<file path="config.mk">
export PLATFORM = ihp-sg13g2
export DESIGN_NAME = prm_edge_scan
export DESIGN_NICKNAME = d
export VERILOG_FILES = /design/src/rtl/prm_scan_pkg.sv /design/src/rtl/prm_result_packer.sv /design/src/rtl/prm_edge_scan.sv
export SDC_FILE = /design/constraint.sdc
export NUM_CORES = 1
export LEC_CHECK = 0
export BUFFER_PORTS_ARGS = -buffer_cell sg13g2_buf_2
export CAP_MARGIN = 20
export CORE_UTILIZATION = 36
export DETAILED_ROUTE_END_ITERATION = 6
export HOLD_SLACK_MARGIN = 0.03
export MAX_ROUTING_LAYER = Metal4
export PLACE_DENSITY = 0.66
export SETUP_SLACK_MARGIN = 0.5
export SLEW_MARGIN = 0
export SYNTH_ARGS = -nofsm -noshare
export SYNTH_HDL_FRONTEND = slang
export SYNTH_SLANG_ARGS = --single-unit
</file>
<file path="constraint.sdc">
create_clock -name clk -period 1.8 [get_ports clk]
set_clock_uncertainty 0.1 [all_clocks]
set_input_delay 0.18 -clock clk [delete_from_list [all_inputs] [get_ports clk]]
set_output_delay 0.18 -clock clk [all_outputs]
set_load 0.02 [all_outputs]
</file>
<file path="src/rtl/prm_scan_pkg.sv">
`default_nettype none
// ============================================================================
// Module  : prm_scan_pkg
// Brief   : Shared constants, FSM states and result-word type for the PRM
//           edge-scan sequencer.
// Revision: 1.0 - initial release
// ============================================================================
package prm_scan_pkg;

    localparam int CODE_W = 15;
    localparam int WORD_W = 32;
    localparam int CNT_W  = 16;
    localparam int IDX_W  = $clog2(WORD_W);

    typedef enum logic [1:0] {
        IDLE = 2'd0,
        SCAN = 2'd1,
        PUSH = 2'd2,
        DONE = 2'd3
    } scan_state_e;

    typedef struct packed {
        logic [WORD_W-1:0] data;
        logic              last;
    } result_word_t;

endpackage
`default_nettype wire

</file>
<file path="src/rtl/prm_result_packer.sv">
`default_nettype none
// ============================================================================
// Module  : prm_result_packer
// Brief   : Packs per-code checker results into words and holds each word on
//           a valid/ready interface until it is accepted.
// Revision: 1.0 - initial release
// ============================================================================
module prm_result_packer
    import prm_scan_pkg::*;
(
    input  logic              clk,
    input  logic              rst_n,
    input  logic              i_sample,
    input  logic              i_bit,
    input  logic              i_last,
    input  logic              i_ready,
    output logic              o_close,
    output logic              o_accept,
    output logic [WORD_W-1:0] o_data,
    output logic              o_valid,
    output logic              o_last
);

    logic [WORD_W-1:0] r_shift;
    logic [WORD_W-1:0] w_shift_next;
    logic [IDX_W-1:0]  r_idx;
    result_word_t      r_word;
    logic              r_valid;

    // The closing word includes the bit sampled in the same cycle.
    assign w_shift_next = r_shift | (WORD_W'(i_bit) << r_idx);
    assign o_close      = i_sample && ((r_idx == IDX_W'(WORD_W - 1)) || i_last);
    assign o_accept     = r_valid && i_ready;

    always_ff @(posedge clk or negedge rst_n) begin
        if (!rst_n) begin
            r_shift <= '0;
            r_idx   <= '0;
            r_word  <= '0;
            r_valid <= 1'b0;
        end else if (o_accept) begin
            r_valid <= 1'b0;
            r_shift <= '0;
            r_idx   <= '0;
        end else if (i_sample) begin
            r_shift <= w_shift_next;
            r_idx   <= r_idx + IDX_W'(1);
            if (o_close) begin
                r_word.data <= w_shift_next;
                r_word.last <= i_last;
                r_valid     <= 1'b1;
            end
        end
    end

    assign o_data  = r_word.data;
    assign o_last  = r_word.last;
    assign o_valid = r_valid;

endmodule
`default_nettype wire

</file>
<file path="src/rtl/prm_edge_scan.sv">
`default_nettype none
// ============================================================================
// Module  : prm_edge_scan
// Brief   : Walks a range of edge codes through the obstacle-logic checker and
//           streams packed edge_mask results with a running hit count.
// Revision: 1.0 - initial release
// ============================================================================
module prm_edge_scan
    import prm_scan_pkg::*;
(
    input  logic              clk,
    input  logic              rst_n,
    input  logic              start,
    input  logic [CODE_W-1:0] code_base,
    input  logic [CNT_W-1:0]  code_count,
    output logic [CODE_W-1:0] chk_code,
    input  logic              chk_mask,
    output logic [WORD_W-1:0] word_data,
    output logic              word_valid,
    input  logic              word_ready,
    output logic              word_last,
    output logic [CNT_W-1:0]  hit_count,
    output logic              busy,
    output logic              done
);

    scan_state_e       r_state;
    logic [CODE_W-1:0] r_code;
    logic [CNT_W-1:0]  r_rem;
    logic [CNT_W-1:0]  r_hits;
    logic              r_busy;
    logic              r_done;
    logic              w_sample;
    logic              w_final_code;
    logic              w_close;
    logic              w_accept;

    assign w_sample     = (r_state == SCAN);
    assign w_final_code = (r_rem == CNT_W'(1));

    prm_result_packer u_packer (
        .clk      (clk),
        .rst_n    (rst_n),
        .i_sample (w_sample),
        .i_bit    (chk_mask),
        .i_last   (w_final_code),
        .i_ready  (word_ready),
        .o_close  (w_close),
        .o_accept (w_accept),
        .o_data   (word_data),
        .o_valid  (word_valid),
        .o_last   (word_last)
    );

    always_ff @(posedge clk or negedge rst_n) begin
        if (!rst_n) begin
            r_state <= IDLE;
            r_code  <= '0;
            r_rem   <= '0;
            r_hits  <= '0;
            r_busy  <= 1'b0;
            r_done  <= 1'b0;
        end else begin
            r_done <= 1'b0;
            case (r_state)
                IDLE: begin
                    // busy is still set during the done pulse, so a start
                    // coinciding with done is dropped.
                    r_busy <= 1'b0;
                    if (start && !r_busy) begin
                        r_code  <= code_base;
                        r_rem   <= code_count;
                        r_hits  <= '0;
                        r_busy  <= 1'b1;
                        r_state <= (code_count != '0) ? SCAN : DONE;
                    end
                end
                SCAN: begin
                    r_hits <= r_hits + CNT_W'(chk_mask);
                    r_code <= r_code + CODE_W'(1);
                    r_rem  <= r_rem - CNT_W'(1);
                    if (w_close) begin
                        r_state <= PUSH;
                    end
                end
                PUSH: begin
                    if (w_accept) begin
                        r_state <= word_last ? DONE : SCAN;
                    end
                end
                DONE: begin
                    r_done  <= 1'b1;
                    r_state <= IDLE;
                end
                default: r_state <= IDLE;
            endcase
        end
    end

    assign chk_code  = r_code;
    assign hit_count = r_hits;
    assign busy      = r_busy;
    assign done      = r_done;

endmodule
`default_nettype wire

</file>
==> results of run 1 <==
-- synth_stat cells --
| library cell | number | area (sq um) |
|---|---|---|
| a21o_1 | 39 | 495 |
| a21oi_1 | 49 | 445 |
| a221oi_1 | 5 | 72.6 |
| a22oi_1 | 26 | 282 |
| and2_1 | 11 | 99.8 |
| and3_1 | 3 | 38.1 |
| and4_1 | 1 | 14.5 |
| buf_1 | 33 | 240 |
| buf_16 | 1 | 45.4 |
| buf_2 | 8 | 72.6 |
| buf_4 | 5 | 72.6 |
| buf_8 | 4 | 94.3 |
| dfrbpq_1 | 122 | 5980 |
| inv_1 | 25 | 136 |
| mux2_1 | 37 | 671 |
| mux2_2 | 2 | 39.9 |
| nand2_1 | 32 | 232 |
| nand2_2 | 1 | 10.9 |
| nand2b_1 | 11 | 99.8 |
| nand3_1 | 24 | 218 |
| nand3b_1 | 1 | 12.7 |
| nand4_1 | 12 | 131 |
| nor2_1 | 74 | 537 |
| nor2b_1 | 9 | 81.6 |
| nor2b_2 | 1 | 12.7 |
| nor3_1 | 19 | 172 |
| nor3_2 | 1 | 16.3 |
| nor4_1 | 14 | 152 |
| nor4_2 | 4 | 87.1 |
| o21ai_1 | 39 | 354 |
| or2_1 | 6 | 54.4 |
| or3_1 | 7 | 88.9 |
| or4_1 | 6 | 87.1 |
| xnor2_1 | 5 | 72.6 |
| xor2_1 | 6 | 87.1 |
-- tightest hold or removal path, stage by stage --
cell	delay, ns
buf_2	0.07
inv_1	0.04
a22oi_1	0.06
mux2_1	0.12
-- layout by cell type, fill, tap and decap left out, types with 3 or more instances in the layout --
cell type / instances
a21o_1: 39
a21oi_1: 47
a221oi_1: 5
a22oi_1: 26
and2_1: 11
and3_1: 3
buf_1: 85
buf_16: 20
buf_2: 116
buf_4: 5
buf_8: 39
dfrbpq_1: 96
dfrbpq_2: 26
dlygate4sd3_1: 28
inv_1: 30
mux2_1: 37
nand2_1: 32
nand2b_1: 8
nand2b_2: 3
nand3_1: 24
nand4_1: 12
nor2_1: 67
nor2_2: 7
nor2b_1: 8
nor3_1: 14
nor3_2: 6
nor4_1: 12
nor4_2: 6
o21ai_1: 39
or2_1: 3
or2_2: 3
or3_1: 7
or4_1: 6
xnor2_1: 5
xor2_1: 6
-- sequential cells by signal (all words and copies together) (netlist names) --
signal / count
u_packer.o_data: 32
u_packer.o_last: 1
u_packer.o_valid: 1
busy: 1
u_packer.r_shift: 32
r_rem: 16
chk_code: 15
hit_count: 16
done: 1
r_state: 2
u_packer.r_idx: 5
-- stage by stage --
stage | hold WS, ns | worst slack (ns) | total power [mW] | area (sq um) | util, %
global placement | 0.169 | 0.168 | 8.31 | 12200 | 39.9
global route | 0.0341 | 0.272 | 13.0 | 15000 | 48.9
floorplan | 0.161 | 0.458 | 7.42 | 11300 | -
finish | 0.0372 | 0.338 | 12.4 | 15000 | 48.9
detailed placement | 0.172 | 0.116 | 8.34 | 12200 | 39.9
CTS | 0.0302 | 0.361 | 12.2 | 14600 | 47.6
-- per-layer routing --
metal	routed length, microns	global-route usage [%]
Metal4	763	0.0197
Metal3	10900	11.5
Metal2	13800	18.7
Metal5	0	-
-- final timing paths --
path | to | startpoint | slack, ns | cells after the start
setup / recovery | r_state[1] | r_rem[15] | 0.34 | 10
hold / removal | r_rem[14] | code_count[14] | 0.04 | 4
setup reg to reg | r_state[1] | r_rem[15] | 0.34 | 10
hold reg to reg | u_packer.r_shift[11] | u_packer.r_shift[11] | 0.18 | 2
max in group asynchronous | u_packer.o_data[13] | rst_n | 1.11 | 4
min in group asynchronous | chk_code[7] | rst_n | 0.09 | 2
-- cells by family after synthesis --
kind of cell    count (synthesis)
buf+inv                        76
compound gates                158
xor+xnor                       11
flops                         122
simple gates                  237
mux                            39
-- area by class of cell --
class / instances / area share (%)
Clock buffer: 49 / 10.0
Clock inverter: 6 / 0.218
Inverter: 25 / 0.919
Multi-Input combinational cell: 445 / 31.9
Sequential cell: 122 / 40.1
Timing Repair Buffer: 244 / 16.8
-- power by group --
group          internal, mW  switching [mW]
combinational          1.38            1.78
sequential             5.09           0.457
clock                  2.64            1.04
-- repair_timing --
item	4_1_cts	5_1_grt
hold buffers	28	0
cloned	0	0
endpoints found under the setup margin	74	77
gates resized for setup	39	48
endpoints found under the hold margin	30	0
setup buffers	18	28
pin swaps	10	26
==> flow_metrics.py, run 1 <==
metrics = {
    "run_status": {
        "status": "complete, but fails checks",
        "violations": "max-fanout violations",
    },
    "worst_setup_path": {
        "worstPathArrival_ns": 1.59,
        "slowest_stage": "or4_1",
        "cp_cell_sequence": "or4_1 -> nor4_2 -> buf_1 -> buf_1 -> buf_1 -> buf_1 -> a22oi_1 -> nand2b_2 -> buf_1 -> nand3_1",
        "end_kind": "flop",
        "crit_top_cell": "buf_1",
        "required_ns": 1.93,
        "path_buf_inv": 5,
        "worst_setup_path_start_kind": "flop",
        "crit_type": "flop to flop",
        "crit_path_max_fanout": 2,
        "max_stage_delay_ns": 0.23,
        "crit_family": "simple AND/OR/NAND/NOR gates",
    },
    "global_route": {
        "grt_pass1_vias": 5628,
        "grt_pass1_wl_microns": 38600,
        "grt_usage_pct": 10.2,
        "grt_overflow": 0,
        "grt_max_degree": 17,
        "antenna_found_initial": 0,
    },
    "clock_tree": {
        "clk_pin_slew_ns": 0.02,
        "cts_max_level": 5,
        "clock_sinks": 122,
        "cts_buffers": 49,
        "cts-root-buf": "buf_8",
        "cts_tree": "done",
        "clockBufferDepth": 3,
        "clk_latency_ns": 0.36,
    },
    "layout": {
        "instances_no_fill": 891,
        "area_growth_pct": 32.8,
        "multi_input_area_sq_um": 4790,
        "regArea_sq_um": 6020,
        "antenna_cells": 0,
        "nNetsFinal": 923,
        "drive_gt1_share_pct": 26.8,
        "fill_cells": 1740,
    },
    "routing": {
        "drtIter0Drc": 251,
        "wl_per_cell_microns": 28.5,
        "viasPerCell": 6.21,
        "drc_errors": 0,
        "routed_wl_microns": 25400,
        "dr_total_vias": 5532,
        "antenna_left": 0,
        "drt-pass1-iter-count": 5,
    },
    "synthesis": {
        "syn-cell-area_sq_um": 11300,
        "synth-compound-area-share_pct": 14.6,
        "synth_cells": 643,
        "synth.avg_cell_area_sq_um": 17.6,
        "yosys_warnings": 1,
        "ys_types": 35,
        "ys_ff_latch": 122,
        "ys_seq_area_share_pct": 52.9,
        "synth-simple-area-share_pct": 19.0,
        "synth_fp_nets": 679,
        "synth_comb_area_leader": "simple AND/OR/NAND/NOR gates",
        "synthMuxAreaShare_pct": 6.29,
        "synth-xor-area-share_pct": 1.41,
    },
    "timing": {
        "hold_viol_final": 0,
        "max_freq_ghz": 0.684,
        "maxSlewViolCount": 0,
        "max-slew-margin-rel_pct": 83.1,
        "finalSetupViolations": 0,
        "rsz0062_at_grt": "true",
        "worstMarginPinSlew_ns": 0.423,
        "fin_crit_sh_pct": 81.2,
        "drv_fanout": 1,
        "fin_crit_ns": 1.46,
        "tns_ns": 0,
    },
    "die": {
        "die_h_microns": 212,
        "start_util_pct": 36.8,
        "coreArea_sq_um": 30700,
        "boundaryPins": 103,
        "fp.dieW_microns": 212,
        "rows": 46,
        "floorplan.tapcells": 0,
        "die-area_sq_um": 45000,
    },
    "power": {
        "power.leakage_nw": 1100,
        "power.density_nw_per_um2": 826,
        "ir_drop_v": 0.0125,
    },
    "placement": {
        "dp_cells": 762,
        "gp_congestion": 0.581,
        "place_hpwl_microns": 18100,
        "portBuffers": 102,
    },
    "job": {
        "cap_violations": 0,
    },
    "hold_path": {
        "worstHoldPathType": "input pin to flop",
    },
}
(Power assumes the default switching activity.)
==> run 2, diff against run 1 <==
PLACE_DENSITY = 0.69   (was 0.66)
clock period = 1.2 ns   (was 1.8 ns; I/O delays follow)
==> run 2 against run 1 <==
The flow finishes with violations (max-fanout violations, negative setup slack). Critical path depth did not move. Non-clock buffer count up 198. Sequential share of layout area down 9.5 points. Sequential cell count is the same. First-iteration DRC count rose by 71%. Global-route usage up 2.0 points. Via count grew 18%. Routed wire length increased by 26%. Die area is the same. Clock power up 52%. Combinational power grew to 2.9 times the previous value. Critical endpoint is now u_packer.o_valid.
==> flow_metrics.py, run 2 (synthesized netlist as in run 1, its figures left out) <==
metrics = {
    "routing": {
        "wl_per_cell_microns": 29.4,
        "drc_errors": 0,
        "drt-pass1-iter-count": 5,
        "antenna_left": 0,
        "routed_wl_microns": 32100,
        "drtIter0Drc": 428,
        "dr_total_vias": 6536,
        "viasPerCell": 5.99,
    },
    "worst_setup_path": {
        "cp_cell_sequence": "or4_1 -> nor4_2 -> buf_1 -> buf_1 -> buf_1 -> buf_1 -> buf_1 -> a22oi_1 -> nand2b_2 -> o21ai_1",
        "path_buf_inv": 5,
        "worst_setup_path_start_kind": "flop",
        "r2r-end": "u_packer.o_valid",
        "crit_family": "simple AND/OR/NAND/NOR gates",
        "slowest_stage": "or4_1",
        "end_kind": "flop",
        "max_stage_delay_ns": 0.24,
        "worstPathArrival_ns": 1.59,
        "crit_path_max_fanout": 2,
        "reg2reg_depth": 10,
        "crit_top_cell": "buf_1",
        "reg2reg_slack_ns": -0.26,
        "crit_type": "flop to flop",
        "required_ns": 1.33,
        "r2r-start": "r_rem[13]",
    },
    "placement": {
        "place_hpwl_microns": 18900,
        "gp_congestion": 0.685,
        "portBuffers": 102,
    },
    "timing": {
        "rsz0062_at_grt": "true",
        "whs_ns": 0.00487,
        "finalSetupViolations": 53,
        "max-slew-margin-rel_pct": 88.5,
        "fin_crit_sh_pct": 122,
        "max_freq_ghz": 0.684,
        "maxSlewViolCount": 0,
        "hold_viol_final": 0,
        "drv_fanout": 1,
        "worstMarginPinSlew_ns": 0.288,
        "layout_setup_ws_ns": -0.261,
        "fin_crit_ns": 1.46,
    },
    "layout": {
        "nNetsFinal": 1121,
        "drive_gt1_share_pct": 44.4,
        "area_growth_pct": 76.3,
        "antenna_cells": 0,
        "final_common_cell": "buf_1",
        "final_cell_mix": "170 x buf_1, 146 x buf_8, 85 x buf_2",
        "fill_cells": 1324,
    },
    "hold_path": {
        "holdPathEnd": "r_rem[5]",
        "worstHoldPathType": "input pin to flop",
        "hp-start": "code_count[5]",
        "hold-path-cell-count": 4,
    },
    "clock_tree": {
        "cts-root-buf": "buf_8",
        "cts_tree": "done",
        "clockBufferDepth": 3,
        "cts_buffers": 49,
        "cts_max_level": 5,
        "clk_pin_slew_ns": 0.02,
        "postCtsHoldBufs": 32,
        "clock_sinks": 122,
        "clk_latency_ns": 0.36,
    },
    "global_route": {
        "grt_overflow": 0,
        "grt_pass1_wl_microns": 46000,
        "grt_usage_pct": 12.3,
        "grt_max_degree": 17,
        "grt_pass1_vias": 6599,
        "antenna_found_initial": 0,
    },
    "die": {
        "rows": 46,
        "fp.dieW_microns": 212,
        "die_h_microns": 212,
        "floorplan.tapcells": 0,
        "start_util_pct": 36.8,
        "boundaryPins": 103,
        "coreArea_sq_um": 30700,
        "die-area_sq_um": 45000,
    },
    "power": {
        "power.leakage_nw": 941,
        "power_mw": 23.3,
        "power.density_nw_per_um2": 1170,
        "ir_drop_v": 0.0197,
    },
    "run_status": {
        "status": "complete, but fails checks",
        "violations": "max-fanout violations, negative setup slack",
    },
    "job": {
        "cap_violations": 0,
    },
}
[run 2: changes by cell type in the layout (fill, tap and decap cells not counted), sizes merged]
cell,delta
buf,+197
dlygate4sd3,+4
[run 2: layer usage]
layer   routed length, microns  GRT usage (%)
Metal5                       0              -
Metal4                    1430          0.157
Metal3                   12700           13.2
Metal2                   17900           23.1
[run 2: metrics by stage]
stage,instances,instance area [sq um],TNS (ns),utilization (%),setup slack [ns]
3_5_place_dp,870,13700,-5.50,44.6,-0.202
2_1_floorplan,643,12100,-4.45,-,-0.141
6_report,1092,19900,-8.39,64.9,-0.261
5_1_grt,1092,19900,-11.53,64.9,-0.357
3_3_place_gp,870,13700,-4.15,44.6,-0.155
4_1_cts,1065,18800,-4.98,61.2,-0.176
[run 2: area by class of cell]
class	instances	area (sq um)	area share [%]
Clock buffer	52	1530	7.66
Clock inverter	6	32.7	0.164
Inverter	25	151	0.756
Multi-Input combinational cell	445	5200	26.1
Sequential cell	122	6110	30.7
Timing Repair Buffer	442	6900	34.6
[run 2: power by group]
group / switching [mW] / internal [mW]
clock: 1.60 / 3.99
sequential: 0.696 / 7.72
combinational: 3.88 / 5.37
[run 2: what timing repair did]
item | in CTS | in global routing
setup endpoints to repair | 189 | 189
resized for setup | 287 | 101
pin swaps | 68 | 57
endpoints found under the hold margin | 35 | 3
setup buffers | 105 | 27
[run 2: tightest hold or removal path, delay by kind of cell]
family	cells	cell delay [ns]
AO/OA/AOI/OAI	2	0.17
AND/OR/NAND/NOR	1	0.07
buffers and inverters	1	0.06
[run 2: how the worst max path moves through the flow]
stage	slack (ns)	endpoint	depth (start not counted)	start
2_1_floorplan	-0.14	u_packer.o_data[0]	7	r_rem[12]
3_3_place_gp	-0.16	u_packer.o_data[6]	7	r_rem[13]
3_5_place_dp	-0.20	u_packer.o_data[14]	7	r_rem[12]
4_1_cts	-0.18	u_packer.o_data[21]	7	r_rem[13]
5_1_grt	-0.36	u_packer.o_valid	10	r_rem[12]
6_report	-0.26	u_packer.o_valid	10	r_rem[13]
